`src/rtl/byte_issue_sched_if.sv`:
```
// byte_issue_sched_if: two requester ports, branch/drain control and the Byte-unit issue bundle.
interface byte_issue_sched_if;
  logic req0_valid, req1_valid;
  logic req0_ready, req1_ready;
  logic [0:10] req0_op, req1_op;
  logic [0:6] req0_rt, req0_ra, req0_rb;
  logic [0:6] req1_rt, req1_ra, req1_rb;
  logic req0_we, req1_we;
  logic branch_is_taken;
  logic drain_req;
  logic drained;
  logic issue_valid;
  logic [0:10] issue_op_code;
  logic [0:2] issue_format;
  logic [0:6] issue_rt;
  logic issue_we;
  logic issue_src;
  logic err_illegal;
  modport master (
    output req0_valid, req1_valid, req0_op, req1_op, req0_rt, req0_ra, req0_rb,
    output req1_rt, req1_ra, req1_rb, req0_we, req1_we, branch_is_taken, drain_req,
    input req0_ready, req1_ready, drained, issue_valid, issue_op_code, issue_format,
    input issue_rt, issue_we, issue_src, err_illegal
  );
  modport slave (
    input req0_valid, req1_valid, req0_op, req1_op, req0_rt, req0_ra, req0_rb,
    input req1_rt, req1_ra, req1_rb, req0_we, req1_we, branch_is_taken, drain_req,
    output req0_ready, req1_ready, drained, issue_valid, issue_op_code, issue_format,
    output issue_rt, issue_we, issue_src, err_illegal
  );
endinterface

```
`src/rtl/byte_issue_sched.sv`:
```
// byte_issue_sched: round-robin issue scheduler for the Byte unit with RAW scoreboard, branch kill and drain.
// Optional BYTE_SCHED_FWD_EN: the oldest scoreboard entry is left out of the hazard check (wb forwarding covers it).
module byte_issue_sched #(
  parameter int LATENCY = 3
) (
  input logic clock,
  input logic reset,
  byte_issue_sched_if.slave bus
);
  localparam int DEPTH = LATENCY + 1;
`ifdef BYTE_SCHED_FWD_EN
  localparam int HZ_N = LATENCY;
`else
  localparam int HZ_N = DEPTH;
`endif
  localparam logic [0:10] OP_CNTB = 11'b01010110100;
  localparam logic [0:10] OP_AVGB = 11'b00011010011;
  localparam logic [0:10] OP_ABSDB = 11'b00001010011;
  localparam logic [0:10] OP_SUMB = 11'b01001010011;
  typedef enum logic [1:0] {RUN, DRAIN, DRAINED} state_t;
  typedef struct packed {
    logic v;
    logic [0:6] rt;
    logic we;
  } sb_t;
  state_t state_q, state_d;
  sb_t [DEPTH-1:0] sb_q, sb_d;
  logic rr_q, rr_d, iv_q, iv_d, we_q, we_d, src_q, src_d, err_q, err_d;
  logic [0:10] op_q, op_d;
  logic [0:6] rt_q, rt_d;
  logic [0:10] op [2];
  logic [0:6] rt [2];
  logic [0:6] ra [2];
  logic [0:6] rb [2];
  logic [1:0] vld, wr, hz, elig;
  logic sel, acc, legal, empty, kill, live;
  logic [0:10] a_op;
  logic [0:6] a_rt;
  logic a_we;
  assign op[0] = bus.req0_op;
  assign op[1] = bus.req1_op;
  assign rt[0] = bus.req0_rt;
  assign rt[1] = bus.req1_rt;
  assign ra[0] = bus.req0_ra;
  assign ra[1] = bus.req1_ra;
  assign rb[0] = bus.req0_rb;
  assign rb[1] = bus.req1_rb;
  assign vld = {bus.req1_valid, bus.req0_valid};
  assign wr = {bus.req1_we, bus.req0_we};
  assign kill = bus.branch_is_taken;
  // cntb has a single source operand, so its rb field never creates a hazard
  always_comb begin
    hz = '0;
    empty = 1'b1;
    for (int k = 0; k < DEPTH; k++) empty = empty & ~sb_q[k].v;
    for (int r = 0; r < 2; r++)
      for (int k = 0; k < HZ_N; k++)
        hz[r] = hz[r] | (sb_q[k].v & sb_q[k].we &
                ((sb_q[k].rt == ra[r]) | ((op[r] != OP_CNTB) & (sb_q[k].rt == rb[r]))));
  end
  always_comb begin
    elig = vld & ~hz & {2{reset & (state_q == RUN) & ~kill}};
    acc = |elig;
    sel = &elig ? rr_q : elig[1];
    a_op = op[sel];
    a_rt = rt[sel];
    a_we = wr[sel];
    legal = (a_op == OP_CNTB) | (a_op == OP_AVGB) | (a_op == OP_ABSDB) | (a_op == OP_SUMB);
    rr_d = acc ? ~sel : rr_q;
    iv_d = acc & legal;
    err_d = acc & ~legal;
    op_d = iv_d ? a_op : op_q;
    rt_d = iv_d ? a_rt : rt_q;
    we_d = iv_d ? a_we : we_q;
    src_d = iv_d ? sel : src_q;
    sb_d = {sb_q[DEPTH-2:0], sb_t'{v: iv_d, rt: a_rt, we: a_we}};
    sb_d[1].v = sb_q[0].v & ~kill;
    state_d = state_q == RUN ? (bus.drain_req ? DRAIN : RUN)
            : state_q == DRAIN ? (!bus.drain_req ? RUN : (empty & ~iv_q) ? DRAINED : DRAIN)
            : (bus.drain_req ? DRAINED : RUN);
  end
  always_ff @(posedge clock)
    if (!reset) begin
      state_q <= RUN;
      sb_q <= '0;
      rr_q <= 1'b0;
      iv_q <= 1'b0;
      we_q <= 1'b0;
      src_q <= 1'b0;
      err_q <= 1'b0;
      op_q <= '0;
      rt_q <= '0;
    end else begin
      state_q <= state_d;
      sb_q <= sb_d;
      rr_q <= rr_d;
      iv_q <= iv_d;
      we_q <= we_d;
      src_q <= src_d;
      err_q <= err_d;
      op_q <= op_d;
      rt_q <= rt_d;
    end
  assign live = iv_q & ~kill;
  assign bus.req0_ready = acc & ~sel;
  assign bus.req1_ready = sel;
  assign bus.issue_valid = live;
  assign bus.issue_op_code = live ? op_q : '0;
  assign bus.issue_format = '0;
  assign bus.issue_rt = rt_q;
  assign bus.issue_we = we_q & live;
  assign bus.issue_src = src_q;
  assign bus.err_illegal = err_q;
  assign bus.drained = state_q == DRAINED;
endmodule

```
`src/flat_wrapper.sv`:
```
// flat-port wrapper written by rule: the top's interface ports become plain ports
module byte_issue_sched_flat 
#(
  parameter int LATENCY = 3
)
  (clock, reset, bus_req0_valid, bus_req1_valid, bus_req0_op, bus_req1_op, bus_req0_rt, bus_req0_ra, bus_req0_rb, bus_req1_rt, bus_req1_ra, bus_req1_rb, bus_req0_we, bus_req1_we, bus_branch_is_taken, bus_drain_req, bus_req0_ready, bus_req1_ready, bus_drained, bus_issue_valid, bus_issue_op_code, bus_issue_format, bus_issue_rt, bus_issue_we, bus_issue_src, bus_err_illegal);
  byte_issue_sched_if bus_i ();
  input logic clock;
  input logic reset;
  input wire logic [$bits(bus_i.req0_valid)-1:0] bus_req0_valid;
  input wire logic [$bits(bus_i.req1_valid)-1:0] bus_req1_valid;
  input wire logic [$bits(bus_i.req0_op)-1:0] bus_req0_op;
  input wire logic [$bits(bus_i.req1_op)-1:0] bus_req1_op;
  input wire logic [$bits(bus_i.req0_rt)-1:0] bus_req0_rt;
  input wire logic [$bits(bus_i.req0_ra)-1:0] bus_req0_ra;
  input wire logic [$bits(bus_i.req0_rb)-1:0] bus_req0_rb;
  input wire logic [$bits(bus_i.req1_rt)-1:0] bus_req1_rt;
  input wire logic [$bits(bus_i.req1_ra)-1:0] bus_req1_ra;
  input wire logic [$bits(bus_i.req1_rb)-1:0] bus_req1_rb;
  input wire logic [$bits(bus_i.req0_we)-1:0] bus_req0_we;
  input wire logic [$bits(bus_i.req1_we)-1:0] bus_req1_we;
  input wire logic [$bits(bus_i.branch_is_taken)-1:0] bus_branch_is_taken;
  input wire logic [$bits(bus_i.drain_req)-1:0] bus_drain_req;
  output wire logic [$bits(bus_i.req0_ready)-1:0] bus_req0_ready;
  output wire logic [$bits(bus_i.req1_ready)-1:0] bus_req1_ready;
  output wire logic [$bits(bus_i.drained)-1:0] bus_drained;
  output wire logic [$bits(bus_i.issue_valid)-1:0] bus_issue_valid;
  output wire logic [$bits(bus_i.issue_op_code)-1:0] bus_issue_op_code;
  output wire logic [$bits(bus_i.issue_format)-1:0] bus_issue_format;
  output wire logic [$bits(bus_i.issue_rt)-1:0] bus_issue_rt;
  output wire logic [$bits(bus_i.issue_we)-1:0] bus_issue_we;
  output wire logic [$bits(bus_i.issue_src)-1:0] bus_issue_src;
  output wire logic [$bits(bus_i.err_illegal)-1:0] bus_err_illegal;
  assign bus_i.req0_valid = bus_req0_valid;
  assign bus_i.req1_valid = bus_req1_valid;
  assign bus_i.req0_op = bus_req0_op;
  assign bus_i.req1_op = bus_req1_op;
  assign bus_i.req0_rt = bus_req0_rt;
  assign bus_i.req0_ra = bus_req0_ra;
  assign bus_i.req0_rb = bus_req0_rb;
  assign bus_i.req1_rt = bus_req1_rt;
  assign bus_i.req1_ra = bus_req1_ra;
  assign bus_i.req1_rb = bus_req1_rb;
  assign bus_i.req0_we = bus_req0_we;
  assign bus_i.req1_we = bus_req1_we;
  assign bus_i.branch_is_taken = bus_branch_is_taken;
  assign bus_i.drain_req = bus_drain_req;
  assign bus_req0_ready = bus_i.req0_ready;
  assign bus_req1_ready = bus_i.req1_ready;
  assign bus_drained = bus_i.drained;
  assign bus_issue_valid = bus_i.issue_valid;
  assign bus_issue_op_code = bus_i.issue_op_code;
  assign bus_issue_format = bus_i.issue_format;
  assign bus_issue_rt = bus_i.issue_rt;
  assign bus_issue_we = bus_i.issue_we;
  assign bus_issue_src = bus_i.issue_src;
  assign bus_err_illegal = bus_i.err_illegal;
  byte_issue_sched #(.LATENCY(LATENCY)) u_core (.clock(clock), .reset(reset), .bus(bus_i));
endmodule
```
`config.mk`:
```
export PLATFORM = ihp-sg13g2
export DESIGN_NAME = byte_issue_sched_flat
export DESIGN_NICKNAME = d
export VERILOG_FILES = /design/src/rtl/byte_issue_sched_if.sv /design/src/rtl/byte_issue_sched.sv /design/src/flat_wrapper.sv
export SDC_FILE = /design/constraint.sdc
export NUM_CORES = 1
export LEC_CHECK = 0
export BUFFER_PORTS_ARGS = -buffer_cell sg13g2_buf_2
export CAP_MARGIN = 20
export CORE_ASPECT_RATIO = 0.8
export CORE_MARGIN = 22
export CORE_UTILIZATION = 60
export DETAILED_ROUTE_END_ITERATION = 8
export GPL_ROUTABILITY_DRIVEN = 1
export PLACE_DENSITY = 0.93
export SETUP_SLACK_MARGIN = 0.2
export SYNTH_ARGS = -nofsm -noshare
export SYNTH_HDL_FRONTEND = slang
export SYNTH_SLANG_ARGS = --single-unit
```
`constraint.sdc`:
```
create_clock -name clock -period 4.42 [get_ports clock]
set_clock_uncertainty 0.1 [all_clocks]
set_input_delay 0 -clock clock [delete_from_list [all_inputs] [get_ports clock]]
set_output_delay 0 -clock clock [all_outputs]
set_load 0.02 [all_outputs]
```
## After elaboration in Yosys (flattened, before gate mapping)

Cells that the tools add are included.

| storage, ports and cells | value |
|---|---|
| input bits | 72 |
| word-level logic and storage cells | 123 |
| flip-flop bits (word level) | 60 |

| operators by class | value |
|---|---|
| eq/ne operators | 24 |
| bitwise operators | 59 |
| reductions and logical operators | 3 |
| mux-type cells | 16 |
| magnitude comparators | 2 |

Operators with widths:

| cell | number |
|---|---|
| $eq A7 B7 Y1 | 16 |
| $mux W11 | 4 |
| $and A1 B1 Y1 | 31 |
| $eq A11 B10 Y1 const B | 2 |
| $ne A11 B10 Y1 const B | 2 |
| $mux W7 | 3 |
| $or A1 B1 Y1 | 17 |
| $eq A11 B7 Y1 const B | 1 |
| $eq A11 B8 Y1 const B | 1 |
| $mux W2 | 5 |
| $not A1 Y1 | 7 |
| $and A2 B2 Y2 | 2 |
| $mux W1 | 4 |
| $eq A2 B1 Y1 const B | 1 |
| $eq A2 B2 Y1 const B | 1 |
| $ge A2 B2 Y1 const B | 1 |
| $logic_not A2 Y1 | 1 |
| $lt A1 B2 Y1 const B | 1 |
| $not A1 Y2 | 1 |
| $not A2 Y2 | 1 |
| $reduce_and A2 Y1 | 1 |
| $reduce_or A2 Y1 | 1 |

## Longest topological paths before layout

Gate-level depths: netlist (run 1).

| depth | value |
|---|---|
| depth after elaboration | 22 |
| depth in mapped cells | 12 |

## Worst setup path before layout (run 1)

OpenSTA, ideal clock, no wires.

| timing | value |
|---|---|
| path kind | register to register |
| from | register u_core.sb_q, in the netlist u_core.sb_d[12] |
| to | register u_core.op_q[1] (netlist bit) |
| stages on the path, launching flop included | 13 |
| required time | 4.194 ns |
| slack | 2.797 ns |
| path buffers | 4 |
| arrival | 1.397 ns |
| library setup time | 0.126 ns |
| path through | dfrbpq_1 -> buf_8 -> xor2_1 -> nor4_1 -> a22oi_1 -> a21o_1 -> a221oi_1 -> buf_4 -> nand2b_2 -> buf_8 -> buf_8 -> nand3_1 -> a21oi_1 |

| between the ends | value |
|---|---|
| word-level cells in the longest chain between the ends | 21 |

Ends and longest elaborated chain:

| element | line | source |
|---|---|---|
| start, declared | byte_issue_sched.sv:27 | `sb_t [DEPTH-1:0] sb_q, sb_d;` |
| start signal, assigned | byte_issue_sched.sv:85 | `sb_q <= '0;` |
| start signal, assigned | byte_issue_sched.sv:95 | `sb_q <= sb_d;` |
| $eq A7 B7 Y1 | byte_issue_sched.sv:59 | `((sb_q[k].rt == ra[r]) \| ((op[r] != OP_CNTB) & (sb_q[k].rt == rb[r]))));` |
| $and A1 B1 Y1 | byte_issue_sched.sv:59 |  |
| $or A1 B1 Y1 | byte_issue_sched.sv:59 |  |
| $and A1 B1 Y1 | byte_issue_sched.sv:58 | `hz[r] = hz[r] \| (sb_q[k].v & sb_q[k].we &` |
| $or A1 B1 Y1 (3 in series) | byte_issue_sched.sv:58 |  |
| $not A2 Y2 (*) | byte_issue_sched.sv:62 | `elig = vld & ~hz & {2{reset & (state_q == RUN) & ~kill}};` |
| $and A2 B2 Y2 (*) (2 in series) | byte_issue_sched.sv:62 |  |
| $reduce_and A2 Y1 | byte_issue_sched.sv:64 | `sel = &elig ? rr_q : elig[1];` |
| $mux W1 | byte_issue_sched.sv:64 |  |
| $not A1 Y2 (implied by the code) | byte_issue_sched.sv:65 | `a_op = op[sel];` |
| $mux W11 (implied by the code) (3 in series) | byte_issue_sched.sv:65 |  |
| $eq A11 B10 Y1 or $eq A11 B8 Y1 (tied branches) | byte_issue_sched.sv:68 | `legal = (a_op == OP_CNTB) \| (a_op == OP_AVGB) \| (a_op == OP_ABSDB) \| (a_op == OP_SUMB);` |
| $or A1 B1 Y1 (3 in series) | byte_issue_sched.sv:68 |  |
| $and A1 B1 Y1 | byte_issue_sched.sv:70 | `iv_d = acc & legal;` |
| end signal, assigned | byte_issue_sched.sv:101 | `op_q <= op_d;` |
| end, declared | byte_issue_sched.sv:29 | `logic [0:10] op_q, op_d;` |

Mark *: on every way between the ends. The rest lies on a longest branch, timed or not. The select of a mux whose other input is x is not followed.
A chain may end at the register's enable or synchronous reset.

## Worst setup path in the final report (run 1)

| timing | value |
|---|---|
| from | register u_core.sb_q[29] (netlist bit) |
| to | register u_core.op_q[1] (netlist bit) |

| between the ends | value |
|---|---|
| word-level cells in the longest chain between the ends | 19 |

Ends and longest elaborated chain:

| element | line |
|---|---|
| $eq A7 B7 Y1 | byte_issue_sched.sv:59 |
| $and A1 B1 Y1 | byte_issue_sched.sv:59 |
| $or A1 B1 Y1 | byte_issue_sched.sv:59 |
| $and A1 B1 Y1 | byte_issue_sched.sv:58 |
| $or A1 B1 Y1 | byte_issue_sched.sv:58 |
| $not A2 Y2 (*) | byte_issue_sched.sv:62 |
| $and A2 B2 Y2 (*) (2 in series) | byte_issue_sched.sv:62 |
| $reduce_and A2 Y1 | byte_issue_sched.sv:64 |
| $mux W1 | byte_issue_sched.sv:64 |
| $not A1 Y2 (implied by the code) | byte_issue_sched.sv:65 |
| $mux W11 (implied by the code) (3 in series) | byte_issue_sched.sv:65 |
| $eq A11 B10 Y1 or $eq A11 B8 Y1 (tied branches) | byte_issue_sched.sv:68 |
| $or A1 B1 Y1 (3 in series) | byte_issue_sched.sv:68 |
| $and A1 B1 Y1 | byte_issue_sched.sv:70 |

Marks and branches as above.

==> flow_metrics.env, run 1 <==
export IMPL_status="finished with violations"
export IMPL_violations="max-fanout violations"
export IMPL_drc=0
export IMPL_die_h_um=142
export IMPL_htreeDepth=4
export IMPL_drt_pass1_iterations=4
export IMPL_vias=3929
export IMPL_drt_first_iter_violations=462
export IMPL_fmax_mhz=350
export IMPL_tightest_slew_ns=0.425
export IMPL_setup_violations=0
export IMPL_yosys_top_cells_count="112 x xor2_1, 60 x dfrbpq_1, 50 x and2_1"
export IMPL_crit_arrival_ns=2.96
export IMPL_post_dp_hpwl_um=13400
export IMPL_cts_buffer_depth=2
export IMPL_area_growth_syn_to_layout_pct=24.8
export IMPL_ys_top_cells_by_area="dfrbpq_1 40%, xor2_1 22%, and2_1 6.2%"
export IMPL_synth_most_common_cell="xor2_1"
export IMPL_portBuffers=96
export IMPL_synth_top_area_cell="dfrbpq_1"
export IMPL_postLayoutCoreUtil=0.782
export IMPL_slew_headroom=0.831
export IMPL_clkSlewWorstSetupHoldPaths_ns=0.03
export IMPL_drive_above_1_share=0.193
export IMPL_clock_sinks=60
export IMPL_overflow=0
export IMPL_crit_chain="xor2_1, nor4_1, a22oi_1, a21o_1, a221oi_1, buf_1, mux2_1, dlygate4sd3_1, nand3_1, dlygate4sd3_1, a21oi_1"
export IMPL_place_area_um2=8160
export IMPL_row_count=25
export IMPL_slew_violations=0
export IMPL_cp_max_fo=8
export IMPL_initial_core_util=0.626
export IMPL_seq_area_frac_synth=0.404
export IMPL_power_per_cell_area_nw_per_um2=150
export IMPL_ys_ff_latch=60
export IMPL_synthDistinctLibCells=33
export IMPL_root_buffer="buf_4"
export IMPL_holdWs_ns=0.0998
export IMPL_required_ns=4.52
export IMPL_core_area_um2=11600
export IMPL_hp_class="in -> reg"
export IMPL_syn_inst=424
export IMPL_crit_type="reg -> reg"
export IMPL_drv_fanout=1
export IMPL_fin_tns_setup_ns=0
export IMPL_post_cts_resize_count=0
export IMPL_gp_congestion=0.637
export IMPL_routedWlPerCell_um=31.5
export IMPL_wl_um=19200
export IMPL_pre_cts_ws_ns=2.26
export IMPL_via_per_inst=6.43
export IMPL_netlist_area_um2=7270
export IMPL_hold_viol_final=0
export IMPL_avgSynthCellArea_um2=17.2
export IMPL_critPathMaxStageDelay_ns=0.40
export IMPL_diodes=0
export IMPL_dieArea_um2=23800
export IMPL_leakagePower_nw=236
export IMPL_antenna_found_initial=0
export IMPL_rsz0062_at_grt="no"
export IMPL_cts_buffers_inserted=17
export IMPL_tritoncts="built"
export IMPL_grt_pass1_wl_um=28400
export IMPL_pin_count=100
export IMPL_grt_max_degree=17
export IMPL_cp_slowest_cell="dlygate4sd3_1"
export IMPL_ys_warn_count=1
export IMPL_grt_pass1_vias=3881
export IMPL_taps=0
export IMPL_period_minus_slack_ns=2.86
export IMPL_fin_ws_ns=1.56
export IMPL_startpoint_type="register"
export IMPL_grt_total_usage=0.109
export IMPL_ys_flop_type="dfrbpq_1"
export IMPL_end_kind="register"
export IMPL_period_share=0.646
export IMPL_synth_top_area_share=0.404
export IMPL_ant_nets=0
export IMPL_finalNetCount=681
export IMPL_die_width_um=167
export IMPL_final_cell_area_um2=9080
export IMPL_max_cap_viol_count=0
export IMPL_clk_latency_ns=0.33
export IMPL_cpMostUsedCell="dlygate4sd3_1"
export IMPL_ir_worst_vdd_mv=1.78
## worst paths after layout
path | start | end | slack [ns] | depth (start not counted)
worst min-delay path | bus_req1_valid | u_core.rr_q | 0.1 | 6
worst max-delay path | u_core.sb_q[29] | u_core.op_q[1] | 1.56 | 11
worst max register to register | u_core.sb_q[29] | u_core.op_q[1] | 1.56 | 11
worst min register to register | u_core.sb_d[27] | u_core.sb_q[27] | 0.17 | 1
## metal layers
layer	global-route usage	routed length [um]	vias up
Metal5	0.00235	180	-
Metal3	0.169	8210	289
Metal4	0.0124	1650	16
Metal1	-	-	1789
Metal2	0.269	9190	1835
## repair_timing
| item | 4_1_cts | 5_1_grt |
|---|---|---|
| hold endpoints to repair | 36 | 0 |
| hold buffers | 31 | 0 |
| setup buffers | 0 | 0 |
## cell type report
type	count	area, um^2
clock buffers	17	392
clock inverters	4	21.8
fillers	419	2540
inverters	9	50.8
multi-input cells	315	3720
flip-flops and latches	60	2940
tie cells	63	457
repair buffers	143	1490
## worst max-delay path: cells and delay by family (launching register included)
family          cells  cell delay, ns
buf+inv             3            1.04
compound gates      4            0.67
simple gates        2            0.40
flops               1            0.22
mux                 1            0.16
xor+xnor            1            0.12
## cells by family after synthesis
logic type,Yosys count,share of synthesized area
AO/OA/AOI/OAI,45,0.0616
XOR/XNOR,112,0.224
buffers and inverters,47,0.0821
flip-flops,60,0.404
multiplexers,13,0.0324
other,2,0.00200
AND/OR/NAND/NOR,145,0.194
## stage by stage
step | instances | total power [mW]
after floorplan | 485 | 0.859
after global placement | 559 | 0.894
after detailed placement | 559 | 0.898
after CTS | 611 | 1.34
after global routing | 611 | 1.39
final | 611 | 1.36
## flip-flops by register name (all words and copies together) (netlist names)
signal / cells
u_core.bus.err_illegal: 1
u_core.bus.issue_rt: 7
u_core.bus.issue_src: 1
u_core.op_q: 11
u_core.rr_q: 1
u_core.sb_d: 26
u_core.sb_q: 10
u_core.state_q: 2
u_core.we_q: 1
## placed cells by master (no fill, tap or decap), drive strengths merged
cell type and count:
nand3b 1, buf 129, nand4 1, tiehi 60
and2 50, mux2 13, nor3 8, a21o 4
and3 4, dfrbpq 60, nor2b 4, nand2b 2
a22oi 8, and4 3, a221oi 1, inv 13
tielo 3, o21ai 12, nand3 13, nand2 14
or2 1, a21oi 20, xor2 112, dlygate4sd3 31
nor4 40, nor2 4
## power by group
| part | switching (mW) | internal (mW) | total [mW] |
|---|---|---|---|
| Clock | 0.161 | 0.275 | 0.436 |
| Combinational | 0.0791 | 0.0781 | 0.157 |
| Sequential | 0.0141 | 0.752 | 0.766 |
| Total | 0.254 | 1.10 | 1.36 |
(Power assumes the default switching activity.)
==> inputs of run 2 (changes only) <==
- CORE_UTILIZATION: 60 -> 50
- PLACE_DENSITY: 0.93 -> 0.83
- clock period: 4.42 -> 2.3 ns (I/O delays scaled with it)
==> flow_metrics.env, run 2 (same netlist as run 1, synthesis figures left out) <==
export IMPL_status="finished with violations"
export IMPL_violations="max-fanout violations"
export IMPL_pin_count=100
export IMPL_die_h_um=152
export IMPL_hold_viol_final=0
export IMPL_drt_first_iter_violations=280
export IMPL_initial_core_util=0.511
export IMPL_via_per_inst=5.68
export IMPL_startpoint_type="register"
export IMPL_ant_nets=0
export IMPL_htreeDepth=4
export IMPL_layout_commonest_cell="xor2_1"
export IMPL_hp_class="in -> reg"
export IMPL_crit_end="u_core.bus.issue_rt[1]"
export IMPL_holdWs_ns=0.0519
export IMPL_tightest_slew_ns=0.308
export IMPL_core_area_um2=14200
export IMPL_portBuffers=96
export IMPL_crit_arrival_ns=2.07
export IMPL_slew_headroom=0.877
export IMPL_drv_fanout=1
export IMPL_leakagePower_nw=376
export IMPL_root_buffer="buf_4"
export IMPL_dieArea_um2=27200
export IMPL_clock_sinks=60
export IMPL_total_power_mw=2.59
export IMPL_placedCellCount=561
export IMPL_routedWlPerCell_um=28.2
export IMPL_drive_above_1_share=0.215
export IMPL_overflow=0
export IMPL_grt_pass1_vias=3600
export IMPL_cp_max_fo=8
export IMPL_required_ns=2.41
export IMPL_clk_latency_ns=0.33
export IMPL_tritoncts="built"
export IMPL_metal4_length_um=772
export IMPL_reg2reg_to="u_core.bus.issue_rt[1]"
export IMPL_taps=0
export IMPL_crit_type="reg -> reg"
export IMPL_die_width_um=179
export IMPL_period_share=0.854
export IMPL_rrSetupSlack_ns=0.34
export IMPL_wirelength_metal2_um=8960
export IMPL_r2r_start="u_core.sb_q[31]"
export IMPL_cts_buffers_inserted=17
export IMPL_diodes=0
export IMPL_crit_start="u_core.sb_q[31]"
export IMPL_finalNetCount=684
export IMPL_rsz0062_at_grt="no"
export IMPL_drc=0
export IMPL_ir_worst_vdd_mv=5.45
export IMPL_drt_pass1_iterations=4
export IMPL_area_growth_syn_to_layout_pct=26.0
export IMPL_gp_congestion=0.578
export IMPL_max_cap_viol_count=0
export IMPL_fmax_mhz=509
export IMPL_cts_buffer_depth=2
export IMPL_period_minus_slack_ns=1.96
export IMPL_fin_tns_setup_ns=0
export IMPL_wl_um=17300
export IMPL_pre_cts_ws_ns=0.208
export IMPL_slew_violations=0
export IMPL_clkSlewWorstSetupHoldPaths_ns=0.03
export IMPL_r2r_cells=11
export IMPL_dr_wl_metal3_um=7580
export IMPL_end_kind="register"
export IMPL_vias=3487
export IMPL_stdcell_count=614
export IMPL_fin_ws_ns=0.337
export IMPL_grt_pass1_wl_um=25700
export IMPL_antenna_found_initial=0
export IMPL_post_dp_hpwl_um=13500
export IMPL_power_per_cell_area_nw_per_um2=282
export IMPL_largest_reg_flops=26
export IMPL_layout_common_cells="112 x xor2_1, 98 x buf_2, 60 x tiehi, 56 x dfrbpq_1, 50 x and2_1"
export IMPL_grt_total_usage=0.0861
export IMPL_setup_violations=0
export IMPL_row_count=28
export IMPL_grt_max_degree=17
==> run 2: changes by cell type in the layout (fill, tap and decap cells not counted), sizes merged <==
| cell | previous run | this run |
|---|---|---|
| buf | 129 | 132 |
==> run 2: through the flow <==
stage               utilization  cell area [um^2]
floorplan                     -              7710
global placement          0.574              8170
detailed placement        0.574              8170
CTS                       0.640              9100
global route              0.644              9160
finish                    0.644              9160
==> run 2: worst max-delay path, cell delays in order (launching register included) <==
cell,delay (ns)
dfrbpq_1,0.26
xor2_1,0.14
nor4_2,0.21
a22oi_1,0.12
a21o_1,0.15
a221oi_1,0.18
buf_2,0.14
buf_1,0.15
nor2b_1,0.07
buf_2,0.13
o21ai_1,0.12
a21oi_1,0.10
==> run 2: final cells by class <==
type / count / area, um^2
clock buffer: 17 / 392
clock inverter: 4 / 21.8
fill: 710 / 5060
inverter: 9 / 50.8
multi-input combinational: 315 / 3780
sequential: 60 / 2950
tie: 63 / 457
timing repair buffer: 146 / 1520
==> run 2: timing repair <==
item                                    4_1_cts  5_1_grt
pin swaps                                     1        1
setup buffers                                 1        0
endpoints found under the setup margin        2       18
gates resized for setup                       0       13
hold buffers                                 31        0
cloned                                        0        0
hold endpoints to repair                     37        0
==> run 2: how the worst min path moves through the flow <==
stage | startpoint | to | slack [ns] | cells after the start
finish | bus_req0_op[2] | u_core.sb_q[8] | 0.05 | 6
global route | bus_req0_op[2] | u_core.sb_q[8] | 0.07 | 6
CTS | bus_req0_op[2] | u_core.sb_q[8] | 0.04 | 6
detailed placement | bus_drain_req | u_core.state_q[1] | 0.07 | 3
global placement | bus_drain_req | u_core.state_q[1] | 0.07 | 3
floorplan | bus_drain_req | u_core.state_q[1] | -0.002 | 2
==> run 2: layer usage <==
layer,vias to the layer above,share of wire,GRT usage
Metal1,1785,-,-
Metal2,1566,0.52,0.210
Metal3,132,0.44,0.138
Metal4,4,0.045,0.00411
Metal5,-,0.00052,0
==> run 2: report_power, final <==
group	switching, mW	internal, mW
combinational	0.140	0.147
sequential	0.0268	1.45
clock	0.298	0.528
